===== config.mk =====
export PLATFORM = asap7
export DESIGN_NAME = bitty_uart_instr_rx
export DESIGN_NICKNAME = d
export VERILOG_FILES = /design/src/rtl/bitty_pkg.sv /design/src/rtl/bitty_uart_byte_rx.sv /design/src/rtl/bitty_uart_instr_rx.sv
export SDC_FILE = /design/constraint.sdc
export NUM_CORES = 1
export LEC_CHECK = 0
export ABC_AREA = 1
export BUFFER_PORTS_ARGS = -buffer_cell BUFx2_ASAP7_75t_R
export CAP_MARGIN = 20
export CORE_MARGIN = 1
export CORE_UTILIZATION = 50
export CORNER = WC
export CTS_CLUSTER_DIAMETER = 5
export DETAILED_ROUTE_END_ITERATION = 6
export HOLD_SLACK_MARGIN = 15.0
export PLACE_DENSITY = 0.69
export SLEW_MARGIN = 10
export SYNTH_ARGS = -nofsm -noshare
export SYNTH_HDL_FRONTEND = slang
export SYNTH_SLANG_ARGS = --single-unit

===== constraint.sdc =====
# times in ps, capacitances in fF
create_clock -name clk -period 1408 [get_ports clk]
set_input_delay 0 -clock clk [delete_from_list [all_inputs] [get_ports clk]]
set_output_delay 0 -clock clk [all_outputs]
set_load 1 [all_outputs]

===== src/rtl/bitty_pkg.sv =====
// Shared types and constants for the bitty UART instruction loader.
package bitty_pkg;

    localparam int INSTR_W        = 16;
    localparam int UART_DATA_BITS = 8;
    localparam int BIT_IDX_W      = $clog2(UART_DATA_BITS);

    typedef enum logic [1:0] {
        IDLE  = 2'd0,
        START = 2'd1,
        DATA  = 2'd2,
        STOP  = 2'd3
    } uart_rx_state_t;

    typedef enum logic {
        PHASE_LOW  = 1'b0,
        PHASE_HIGH = 1'b1
    } byte_phase_t;

    function automatic logic [INSTR_W-1:0] make_word(
        input logic [UART_DATA_BITS-1:0] hi,
        input logic [UART_DATA_BITS-1:0] lo
    );
        return {hi, lo};
    endfunction

endpackage


===== src/rtl/bitty_uart_byte_rx.sv =====
// 8N1 byte receiver: rx synchroniser, bit-timing FSM and shift register.
module bitty_uart_byte_rx
    import bitty_pkg::*;
#(
    parameter int CLKS_PER_BIT = 5208,
    parameter int CNT_W        = 13
) (
    input  logic                      clk,
    input  logic                      rst_n,
    input  logic                      rx_i,
    output logic [UART_DATA_BITS-1:0] byte_o,
    output logic                      byte_valid_o,
    output logic                      frame_err_o,
    output logic                      busy_o
);

    localparam logic [CNT_W-1:0]     HALF_C     = CNT_W'(CLKS_PER_BIT / 2 - 1);
    localparam logic [CNT_W-1:0]     LAST_C     = CNT_W'(CLKS_PER_BIT - 1);
    localparam logic [BIT_IDX_W-1:0] LAST_BIT_C = BIT_IDX_W'(UART_DATA_BITS - 1);

    uart_rx_state_t            state_r;
    logic [CNT_W-1:0]          cnt_r;
    logic [BIT_IDX_W-1:0]      bit_idx_r;
    logic [UART_DATA_BITS-1:0] shift_r;
    logic                      rx_meta_r;
    logic                      rx_s;
    logic                      rx_prev_r;
    logic                      busy_r;
    logic                      stop_hit_s;

    // Stop-bit sample strobe; the top consumes the byte on this same cycle.
    always_comb begin
        stop_hit_s = 1'b0;
        if ((state_r == STOP) && (cnt_r == LAST_C)) begin
            stop_hit_s = 1'b1;
        end else begin
            stop_hit_s = 1'b0;
        end
    end

    assign byte_o       = shift_r;
    assign byte_valid_o = stop_hit_s & rx_s;
    assign frame_err_o  = stop_hit_s & ~rx_s;
    assign busy_o       = busy_r;

    // Synchroniser, edge history and the frame FSM.
    always_ff @(posedge clk) begin
        if (!rst_n) begin
            rx_meta_r <= 1'b1;
            rx_s      <= 1'b1;
            rx_prev_r <= 1'b1;
            state_r   <= IDLE;
            cnt_r     <= '0;
            bit_idx_r <= '0;
            shift_r   <= '0;
            busy_r    <= 1'b0;
        end else begin
            rx_meta_r <= rx_i;
            rx_s      <= rx_meta_r;
            rx_prev_r <= rx_s;
            case (state_r)
                IDLE: begin
                    // A falling edge needs the line high first, so a low stop bit cannot retrigger.
                    if (rx_prev_r && !rx_s) begin
                        state_r <= START;
                        cnt_r   <= '0;
                        busy_r  <= 1'b1;
                    end
                end
                START: begin
                    if (cnt_r == HALF_C) begin
                        cnt_r <= '0;
                        if (!rx_s) begin
                            state_r   <= DATA;
                            bit_idx_r <= '0;
                        end else begin
                            state_r <= IDLE;
                            busy_r  <= 1'b0;
                        end
                    end else begin
                        cnt_r <= cnt_r + CNT_W'(1);
                    end
                end
                DATA: begin
                    if (cnt_r == LAST_C) begin
                        shift_r[bit_idx_r] <= rx_s;
                        cnt_r              <= '0;
                        if (bit_idx_r == LAST_BIT_C) begin
                            state_r <= STOP;
                        end else begin
                            bit_idx_r <= bit_idx_r + BIT_IDX_W'(1);
                        end
                    end else begin
                        cnt_r <= cnt_r + CNT_W'(1);
                    end
                end
                STOP: begin
                    if (cnt_r == LAST_C) begin
                        state_r <= IDLE;
                        cnt_r   <= '0;
                        busy_r  <= 1'b0;
                    end else begin
                        cnt_r <= cnt_r + CNT_W'(1);
                    end
                end
                default: begin
                    state_r <= IDLE;
                    cnt_r   <= '0;
                    busy_r  <= 1'b0;
                end
            endcase
        end
    end

endmodule


===== src/rtl/bitty_uart_instr_rx.sv =====
// UART instruction loader: pairs received bytes into 16-bit words and queues
// them in a small FIFO presented to the bitty core over valid/ready.
module bitty_uart_instr_rx
    import bitty_pkg::*;
#(
    parameter int CLKS_PER_BIT = 5208,
    parameter int CNT_W        = 13,
    parameter int FIFO_DEPTH   = 2
) (
    input  logic               clk,
    input  logic               rst_n,
    input  logic               rx_i,
    output logic [INSTR_W-1:0] instr_o,
    output logic               instr_valid_o,
    input  logic               instr_ready_i,
    output logic               frame_err_o,
    output logic               overrun_o,
    output logic               busy_o
);

    localparam int             PTR_W  = $clog2(FIFO_DEPTH);
    localparam int             CNT_FW = PTR_W + 1;
    localparam logic [PTR_W:0] FULL_C = CNT_FW'(FIFO_DEPTH);

    logic [UART_DATA_BITS-1:0] byte_s;
    logic                      byte_valid_s;
    logic                      frame_err_s;

    byte_phase_t               phase_r;
    logic [UART_DATA_BITS-1:0] byte0_r;
    logic [INSTR_W-1:0]        mem_r [FIFO_DEPTH];
    logic [PTR_W-1:0]          wr_ptr_r;
    logic [PTR_W-1:0]          rd_ptr_r;
    logic [PTR_W:0]            count_r;
    logic [INSTR_W-1:0]        last_r;
    logic                      frame_err_r;
    logic                      overrun_r;

    logic                      push_s;
    logic                      pop_s;
    logic                      push_ok_s;
    logic [INSTR_W-1:0]        word_s;

    bitty_uart_byte_rx #(
        .CLKS_PER_BIT (CLKS_PER_BIT),
        .CNT_W        (CNT_W)
    ) u_byte_rx (
        .clk          (clk),
        .rst_n        (rst_n),
        .rx_i         (rx_i),
        .byte_o       (byte_s),
        .byte_valid_o (byte_valid_s),
        .frame_err_o  (frame_err_s),
        .busy_o       (busy_o)
    );

    assign instr_valid_o = (count_r != '0);
    assign frame_err_o   = frame_err_r;
    assign overrun_o     = overrun_r;

    // Word completion, handshake and FIFO acceptance decisions.
    always_comb begin
        word_s    = make_word(byte_s, byte0_r);
        push_s    = 1'b0;
        pop_s     = 1'b0;
        push_ok_s = 1'b0;
        if (byte_valid_s && (phase_r == PHASE_HIGH)) begin
            push_s = 1'b1;
        end else begin
            push_s = 1'b0;
        end
        pop_s = instr_valid_o & instr_ready_i;
        // A full FIFO still takes the word when the head leaves on the same edge.
        if (push_s && ((count_r < FULL_C) || pop_s)) begin
            push_ok_s = 1'b1;
        end else begin
            push_ok_s = 1'b0;
        end
    end

    // Head is read straight from storage; an empty FIFO shows the last word popped.
    always_comb begin
        instr_o = last_r;
        if (instr_valid_o) begin
            instr_o = mem_r[rd_ptr_r];
        end else begin
            instr_o = last_r;
        end
    end

    // Byte phase, FIFO storage/pointers and status pulses.
    always_ff @(posedge clk) begin
        if (!rst_n) begin
            phase_r     <= PHASE_LOW;
            byte0_r     <= '0;
            wr_ptr_r    <= '0;
            rd_ptr_r    <= '0;
            count_r     <= '0;
            last_r      <= '0;
            frame_err_r <= 1'b0;
            overrun_r   <= 1'b0;
            for (int i = 0; i < FIFO_DEPTH; i++) begin
                mem_r[i] <= '0;
            end
        end else begin
            frame_err_r <= frame_err_s;
            overrun_r   <= push_s & ~push_ok_s;

            // A bad frame drops any half-built word so the next byte is a low byte.
            if (frame_err_s) begin
                phase_r <= PHASE_LOW;
            end else if (byte_valid_s) begin
                if (phase_r == PHASE_LOW) begin
                    byte0_r <= byte_s;
                    phase_r <= PHASE_HIGH;
                end else begin
                    phase_r <= PHASE_LOW;
                end
            end

            if (push_ok_s) begin
                mem_r[wr_ptr_r] <= word_s;
                wr_ptr_r        <= wr_ptr_r + PTR_W'(1);
            end
            if (pop_s) begin
                last_r   <= mem_r[rd_ptr_r];
                rd_ptr_r <= rd_ptr_r + PTR_W'(1);
            end

            case ({push_ok_s, pop_s})
                2'b10:   count_r <= count_r + CNT_FW'(1);
                2'b01:   count_r <= count_r - CNT_FW'(1);
                default: count_r <= count_r;
            endcase
        end
    end

endmodule


==> impl_results.md, run 1 <==
* Result of the run: finished, final reports clean
* Final wirelength at 1120 µm
* Ratio of cells with drive above 1 in the final layout at 23.3%
* Share of async-settable or async-resettable flops after synthesis at 0%
* Routed via count at 4436
* Top layer reached by signal wires: M5
* Combinational family with the most area after synthesis: simple AND/OR/NAND/NOR gates
* Net count of the mapped netlist at 602
* Synth warnings at 1
* Setup repair bufs after CTS at 0
* Via count of the first global-routing pass at 4242
* Routed wl M3 at 577 µm
* Iteration-0 DRC Markers at 103
* Data arrival time of the worst path at 658 ps
* Maximum level of the CTS H-tree at 3
* Cell at the root of the clock tree: BUFx4_ASAP7_75t_R
* Post-placement worst setup slack at 853 ps
* Number of setup violations in the final report at 0
* Most frequent cell after synthesis: DFFHQNx1_ASAP7_75t_R
* Clock tree from TritonCTS: done
* Clock Skew at 7.60 ps
* Psw at 0.0000334 W
* Maximum clock path buffer count at 2
* Largest vdd supply drop at 478 µV
* M4 Routed Length at 53 µm
* Leading post-synthesis cells by instance count: 94 x DFFHQNx1_ASAP7_75t_R, 75 x INVx1_ASAP7_75t_R, 63 x NOR2x1_ASAP7_75t_R
* Sequential-to-total area share from yosys stat at 36.1%
* Number of pins with negative max-slew slack in the final report at 0
* Highest attainable clock frequency at 1770 MHz
* Final count of hold timing violations at 0
* Global-route usage over all layers at 7.03%
* Share of the synthesized area in compound gates (AO/OA/AOI/OAI) at 19.4%
* Count of max-cap constraint violations at 0
* Series of cell instances along the critical path: INVx2 > NAND2x1 > NOR2x1 > NAND2x1 > NOR3x1 > NAND3x1 > NOR2x2 > BUFx2 > NAND3x1 > OAI21x1
* Final Wtd Congestion at 0.535
* Switching part of the total power at 28.3%
* Pwr/cell area at 1500 mW/mm²
* Clock latency at the later pin of the worst-skew pair at 97 ps
* Syn Inst Count at 598
* Synthesis-stage register bit count at 94
* Final total negative setup slack at 0 ps
* DP Wirelength at 827 µm
* Maximum fanout along the worst path at 11
* Cell types with the largest area share after synthesis: DFFHQNx1_ASAP7_75t_R 36%, NOR2x1_ASAP7_75t_R 7.3%, NAND2x1_ASAP7_75t_R 7.0%
* Post-Synthesis Cell Area at 76.0 µm²
* Worst hold path class: in2reg
* Tightest Pin Transition at 244 ps
* Layout Nets at 604
* Part of the total power dissipated in sequential elements at 57.0%
* Rel. slew slack at 23.8%
* Post-route DRC violation count at 0
* Signed area change from the synthesized netlist to the final layout at 4.03%
* Portion of total power attributed to the clock network at 29.8%
* Wire length per cell at 1.61 µm
* Portion of the clock cycle consumed by the worst path in the final layout at 40.1%
* Number of routed nets with antenna violations at 0
* Setup slack on the worst flop-to-flop path at 843 ps
* Final setup margin at 843 ps
* Clock-pin transition on the worst setup and hold timing paths at 45 ps
* Count of standard-cell rows at 45
* Simple-gate portion of the synthesized area at 34.2%
* Setup repair after global routing missed its margin: false
* Effective utilization at floorplan at 51.0%
* Width of the chip at 14.3 µm
* Area share of the largest cell type after synthesis at 36.1%
* First-pass DRT Iterations at 4
* Leak Pwr at 991 nW
* Critical Path Source Type: register
* Buffers and inverters on the worst path at 2
* Die boundary height at 14.3 µm
* Area of the core at 149 µm²
* GRT Residual Overflow at 0
* Critical path's slowest cell: DFFHQNx1_ASAP7_75t_R
* Data required time of the worst path at 1501 ps
* Critical Path Sink Type: register
* Number of library cell types mapped by synthesis at 31
* Adder and majority cell fraction of the synthesized area at 0%
* Total inserted antenna cells at 0
* Number of buffers added by the clock tree synthesis step at 9
* Gate power share at 13.1%
* Cell type with the highest aggregate area in the netlist: DFFHQNx1_ASAP7_75t_R
* Critical Path Max Stage Delay at 120 ps
* Xor/xnor cell area share of the yosys netlist at 0.211%
* Crit path time final at 565 ps
* Internal portion of total power at 0.0000839 W
* Via/cell ratio at 6.38
* Post-Synthesis Mean Instance Area at 0.127 µm²
* Family with the most delay on the worst path: simple AND/OR/NAND/NOR gates
* DRT M2 WL at 466 µm
* IO Port Bufs at 23
* Global-route wire length before repair at 1930 µm
* CP Class: reg2reg
* Pin count of the biggest net entering global routing at 40
* Prevailing post-synth register cell: DFFHQNx1_ASAP7_75t_R
* Sinks on the clock net at 94
* Boundary pin count at 24
* Area enclosed by the die boundary at 205 µm²
-- power by group through the flow --
stage	sequential [W]	clock (W)	combinational, W
final	0.0000674	0.0000353	0.0000155
after global routing	0.0000676	0.0000375	0.0000165
after CTS	0.0000674	0.0000359	0.0000156
after detailed placement	0.0000702	0	0.0000153
after global placement	0.0000701	0	0.0000152
after floorplan	0.0000690	0	0.0000154
-- state kept, by name, indices dropped and copies added (netlist names), 2 cells and up, named ones only --
name                 count
u_byte_rx.cnt_r         13
u_byte_rx.state_r        2
count_r                  2
mem_r                   32
last_r                  16
u_byte_rx.bit_idx_r      3
byte0_r                  8
u_byte_rx.byte_o         8
-- worst paths after layout --
| path | startpoint | end | depth (start not counted) |
|---|---|---|---|
| max reg2reg | u_byte_rx.cnt_r[12]$_SDFFE_PN0P_ | mem_r[1][9]$_SDFFCE_PN0P_ | 10 |
| max | u_byte_rx.cnt_r[12]$_SDFFE_PN0P_ | mem_r[1][9]$_SDFFCE_PN0P_ | 10 |
| min | rst_n | u_byte_rx.rx_prev_r$_SDFF_PN1_ | 3 |
| min reg2reg | u_byte_rx.rx_meta_r$_SDFF_PN1_ | u_byte_rx.rx_s$_SDFF_PN1_ | 1 |
-- per-layer routing --
metal  vias to the layer above  track usage [%]
M1                        1900                -
M2                        2406             15.2
M3                         109             14.9
M4                          21             1.66
M5                           0             2.30
M6                           0                0
M7                           -                0
-- layout make-up --
cell class,count,area [µm²]
clock buffers,11,1.15
clock inverters,5,0.510
fillers,762,69.9
inverters,81,3.66
multi-input cells,376,40.9
flip-flops and latches,94,27.4
well taps,90,2.62
repair buffers,38,2.77
-- metrics by stage --
step | utilization (%) | instance area, µm² | std cells | power, W | hold slack [ps]
4_1_cts | 53.0 | 79.0 | 694 | 0.000119 | 15.1
3_3_place_gp | 51.5 | 76.7 | 670 | 0.0000853 | 42.7
2_1_floorplan | - | 76.0 | 598 | 0.0000845 | 17.0
6_report | 53.1 | 79.1 | 695 | 0.000118 | 18.2
5_1_grt | 53.1 | 79.1 | 695 | 0.000122 | 22.7
3_5_place_dp | 51.5 | 76.7 | 670 | 0.0000855 | 43.1
-- tightest hold or removal path, stage by stage --
cell and delay (ps):
BUFx2_ASAP7_75t_R 19, BUFx2_ASAP7_75t_R 89, NAND2x1_ASAP7_75t_R 26
-- timing repair --
item | CTS | global route
resized for setup | 0 | 0
endpoints found under the hold margin | 15 | 1
hold buffers | 8 | 1
-- layout by cell type (no fill, tap or decap), types with 5 or more instances in the layout --
cell type,instances
INVx2_ASAP7_75t_R,5
BUFx4_ASAP7_75t_R,9
DFFHQNx1_ASAP7_75t_R,93
BUFx2_ASAP7_75t_R,38
NAND2x1_ASAP7_75t_R,61
AOI21x1_ASAP7_75t_R,20
NAND3x2_ASAP7_75t_R,12
INVx1_ASAP7_75t_R,75
NOR2x2_ASAP7_75t_R,6
AND2x2_ASAP7_75t_R,16
NOR3x1_ASAP7_75t_R,5
OAI21x1_ASAP7_75t_R,40
AND3x1_ASAP7_75t_R,26
NAND3x1_ASAP7_75t_R,15
OR3x1_ASAP7_75t_R,6
NAND2x2_ASAP7_75t_R,13
OA21x2_ASAP7_75t_R,8
NOR2x1_ASAP7_75t_R,63
AO21x1_ASAP7_75t_R,54
OA211x2_ASAP7_75t_R,19
-- cells by family after synthesis --
logic type                after synthesis
xor gates and xnor gates                1
DFF                                    94
buffers and inverters                 128
and+or+nand+nor                       234
AOI/OAI and AO/OA                     141
(Power assumes the default switching activity.)
==> run 2, diff against run 1 <==
--- a/config.mk
+++ b/config.mk
@@ -14,7 +14,7 @@
 export CTS_CLUSTER_DIAMETER = 5
 export DETAILED_ROUTE_END_ITERATION = 6
 export HOLD_SLACK_MARGIN = 15.0
-export PLACE_DENSITY = 0.69
+export PLACE_DENSITY = 0.72
 export SLEW_MARGIN = 10
 export SYNTH_ARGS = -nofsm -noshare
 export SYNTH_HDL_FRONTEND = slang
==> constraint.sdc (replaced) <==
# times in ps, capacitances in fF
create_clock -name clk -period 475 [get_ports clk]
set_input_delay 0 -clock clk [delete_from_list [all_inputs] [get_ports clk]]
set_output_delay 0 -clock clk [all_outputs]
set_load 1 [all_outputs]
==> impl_results.md, run 2 (same netlist as run 1, synthesis figures left out) <==
* Critical Path Max Stage Delay at 110 ps (was 120 ps)
* R2R Path End: mem_r[0][4]$_SDFFCE_PN0P_ (was mem_r[1][9]$_SDFFCE_PN0P_)
* Series of cell instances along the critical path: NAND2x2 > NOR2x2 > NAND2x2 > NOR2x2 > NAND3x2 > NOR3x2 > AOI21x1 > BUFx6f > NAND2x1 > OAI21x1 (was INVx2 > NAND2x1 > NOR2x1 > NAND2x1 > NOR3x1 > NAND3x1 > NOR2x2 > BUFx2 > NAND3x1 > OAI21x1)
* Pwr/cell area at 4370 mW/mm² (was 1500 mW/mm²)
* Clock latency at the later pin of the worst-skew pair at 98 ps (was 97 ps)
* Width of the chip at 14.3 µm (unchanged)
* Final total negative setup slack at 0 ps (unchanged)
* Leak Pwr at 1060 nW (was 991 nW)
* Max reg flops at 32 (unchanged)
* Regs by FF count: mem_r x32, last_r x16, u_byte_rx.cnt_r x13 (unchanged)
* Most common cell after layout, fill and taps aside: DFFHQNx1_ASAP7_75t_R (unchanged)
* DRT M2 WL at 474 µm (was 466 µm)
* Routed wl M3 at 572 µm (was 577 µm)
* Number of buffers added by the clock tree synthesis step at 9 (unchanged)
* Number of setup violations in the final report at 0 (unchanged)
* Number of routed nets with antenna violations at 0 (unchanged)
* Wire length per cell at 1.56 µm (was 1.61 µm)
* Via/cell ratio at 6.33 (was 6.38)
* DP Wirelength at 826 µm (was 827 µm)
* Pin count of the biggest net entering global routing at 39 (was 40)
* Count of standard-cell rows at 45 (unchanged)
* Global-route wire length before repair at 1940 µm (was 1930 µm)
* Post-route DRC violation count at 0 (unchanged)
* FF-to-FF Start: u_byte_rx.cnt_r[9]$_SDFFE_PN0P_ (was u_byte_rx.cnt_r[12]$_SDFFE_PN0P_)
* Ratio of cells with drive above 1 in the final layout at 26.4% (was 23.3%)
* Cell at the root of the clock tree: BUFx4_ASAP7_75t_R (unchanged)
* Rel. slew slack at 22.8% (was 23.8%)
* Critical Path Source Type: register (unchanged)
* Die boundary height at 14.3 µm (unchanged)
* Highest attainable clock frequency at 2220 MHz (was 1770 MHz)
* Layout Nets at 628 (was 604)
* Global-route usage over all layers at 7.12% (was 7.03%)
* Result of the run: finished, final reports clean (unchanged)
* Worst hold path class: in2reg (unchanged)
* Tightest Pin Transition at 247 ps (was 244 ps)
* Maximum clock path buffer count at 2 (unchanged)
* Clock-pin transition on the worst setup and hold timing paths at 42 ps (was 45 ps)
* Area taken by flip-flops and latches at 27.4 µm² (about the same)
* Maximum level of the CTS H-tree at 3 (unchanged)
* Routed via count at 4554 (was 4436)
* Total inserted antenna cells at 0 (unchanged)
* Portion of the clock cycle consumed by the worst path in the final layout at 94.7% (was 40.1%)
* Number of fill cells in the layout at 750 (was 762)
* M4 Routed Length at 51 µm (was 53 µm)
* Buffers and inverters on the worst path at 1 (was 2)
* Family with the most delay on the worst path: simple AND/OR/NAND/NOR gates (unchanged)
* Clock Skew at 6.98 ps (was 7.60 ps)
* Final Wtd Congestion at 0.507 (was 0.535)
* Iteration-0 DRC Markers at 72 (was 103)
* Area of the core at 149 µm² (unchanged)
* Hold Path Cell Cnt at 5 (was 3)
* First-pass DRT Iterations at 3 (was 4)
* Most flops, register: mem_r (unchanged)
* Final setup margin at 25.1 ps (was 843 ps)
* Source of the worst hold timing path: instr_ready_i (was rst_n)
* Top layer reached by signal wires: M5 (unchanged)
* Largest vdd supply drop at 1480 µV (was 478 µV)
* Critical Path Sink Type: register (unchanged)
* Data arrival time of the worst path at 524 ps (was 658 ps)
* Boundary pin count at 24 (unchanged)
* Length in cells of the worst reg-to-reg path at 10 (unchanged)
* Final count of hold timing violations at 0 (unchanged)
* Setup repair after global routing missed its margin: false (unchanged)
* Most used cells in the layout excluding fill and tap cells: 92 x DFFHQNx1_ASAP7_75t_R, 75 x INVx1_ASAP7_75t_R, 63 x NOR2x1_ASAP7_75t_R (was 93 x DFFHQNx1_ASAP7_75t_R, 75 x INVx1_ASAP7_75t_R, 63 x NOR2x1_ASAP7_75t_R)
* Effective utilization at floorplan at 51.0% (unchanged)
* GRT Residual Overflow at 0 (unchanged)
* Sinks on the clock net at 94 (unchanged)
* Crit path time final at 450 ps (was 565 ps)
* Final wirelength at 1120 µm (unchanged)
* Critical path's slowest cell: DFFHQNx1_ASAP7_75t_R (unchanged)
* Non-Filler Cell Area, Final at 81.8 µm² (was 79.1 µm²)
* Setup slack on the worst flop-to-flop path at 25 ps (was 843 ps)
* Clock tree from TritonCTS: done (unchanged)
* Post-placement worst setup slack at 10.2 ps (was 853 ps)
* Area enclosed by the die boundary at 205 µm² (unchanged)
* Signed area change from the synthesized netlist to the final layout at 7.63% (was 4.03%)
* Data required time of the worst path at 549 ps (was 1501 ps)
* Area of the multi-input gates at 40.9 µm² (unchanged)
* IO Port Bufs at 23 (unchanged)
* Maximum fanout along the worst path at 16 (was 11)
* Dpl cell area at 78.3 µm² (was 76.7 µm²)
* CP Class: reg2reg (unchanged)
* Number of pins with negative max-slew slack in the final report at 0 (unchanged)
* Via count of the first global-routing pass at 4333 (was 4242)
* Count of max-cap constraint violations at 0 (unchanged)
[run 2: layout make-up]
type                    count  area share (%)
multi-input cells         376            50.0
repair buffers             62            6.31
well taps                  90            3.21
clock inverters             5           0.820
inverters                  81            4.47
flip-flops and latches     94            33.5
clock buffers              11            1.62
[run 2: worst max path at each step]
stage	from	to	cells past startpoint
finish	u_byte_rx.cnt_r[9]$_SDFFE_PN0P_	mem_r[0][4]$_SDFFCE_PN0P_	10
global placement	u_byte_rx.cnt_r[4]$_SDFFE_PN0P_	mem_r[0][5]$_SDFFCE_PN0P_	11
CTS	u_byte_rx.cnt_r[12]$_SDFFE_PN0P_	mem_r[1][9]$_SDFFCE_PN0P_	10
global route	u_byte_rx.cnt_r[12]$_SDFFE_PN0P_	count_r[1]$_SDFFE_PN0P_	11
floorplan	u_byte_rx.cnt_r[4]$_SDFFE_PN0P_	mem_r[0][12]$_SDFFCE_PN0P_	11
detailed placement	u_byte_rx.cnt_r[12]$_SDFFE_PN0P_	mem_r[1][9]$_SDFFCE_PN0P_	10
[run 2: report_power, final]
group | internal [W] | total (W) | leakage, nW | switching [W]
clock | 0.0000455 | 0.000111 | 30.9 | 0.0000652
combinational | 0.0000205 | 0.0000494 | 789 | 0.0000281
sequential | 0.000192 | 0.000197 | 241 | 0.00000522
[run 2: per-stage QoR]
stage	power, W	hold WS (ps)	cells	util [%]
finish	0.000357	23.2	719	54.9
detailed placement	0.000253	43.1	686	52.6
global route	0.000368	16.0	719	54.9
CTS	0.000359	19.1	712	54.4
floorplan	0.000248	17.0	598	-
global placement	0.000253	42.6	686	52.6
[run 2: routing by layer]
layer / vias to the layer above / track usage (%)
M1: 1949 / -
M2: 2466 / 16.0
M7: - / 0
M5: 0 / 2.44
M6: 0 / 0
M3: 114 / 14.5
M4: 25 / 1.66
[run 2: what timing repair did]
item	in CTS	in global routing
resized for setup	0	4
setup endpoints to repair	0	42
hold endpoints to repair	26	0
setup buffers	0	7
hold buffers	10	0
[run 2: worst register-to-register path, stage by stage (launching register included)]
cell	delay (ps)
DFFHQNx1_ASAP7_75t_R	110
NAND2x2_ASAP7_75t_R	40
NOR2x2_ASAP7_75t_R	26
NAND2x2_ASAP7_75t_R	21
NOR2x2_ASAP7_75t_R	28
NAND3x2_ASAP7_75t_R	37
NOR3x2_ASAP7_75t_R	34
AOI21x1_ASAP7_75t_R	28
BUFx6f_ASAP7_75t_R	57
NAND2x1_ASAP7_75t_R	31
OAI21x1_ASAP7_75t_R	15
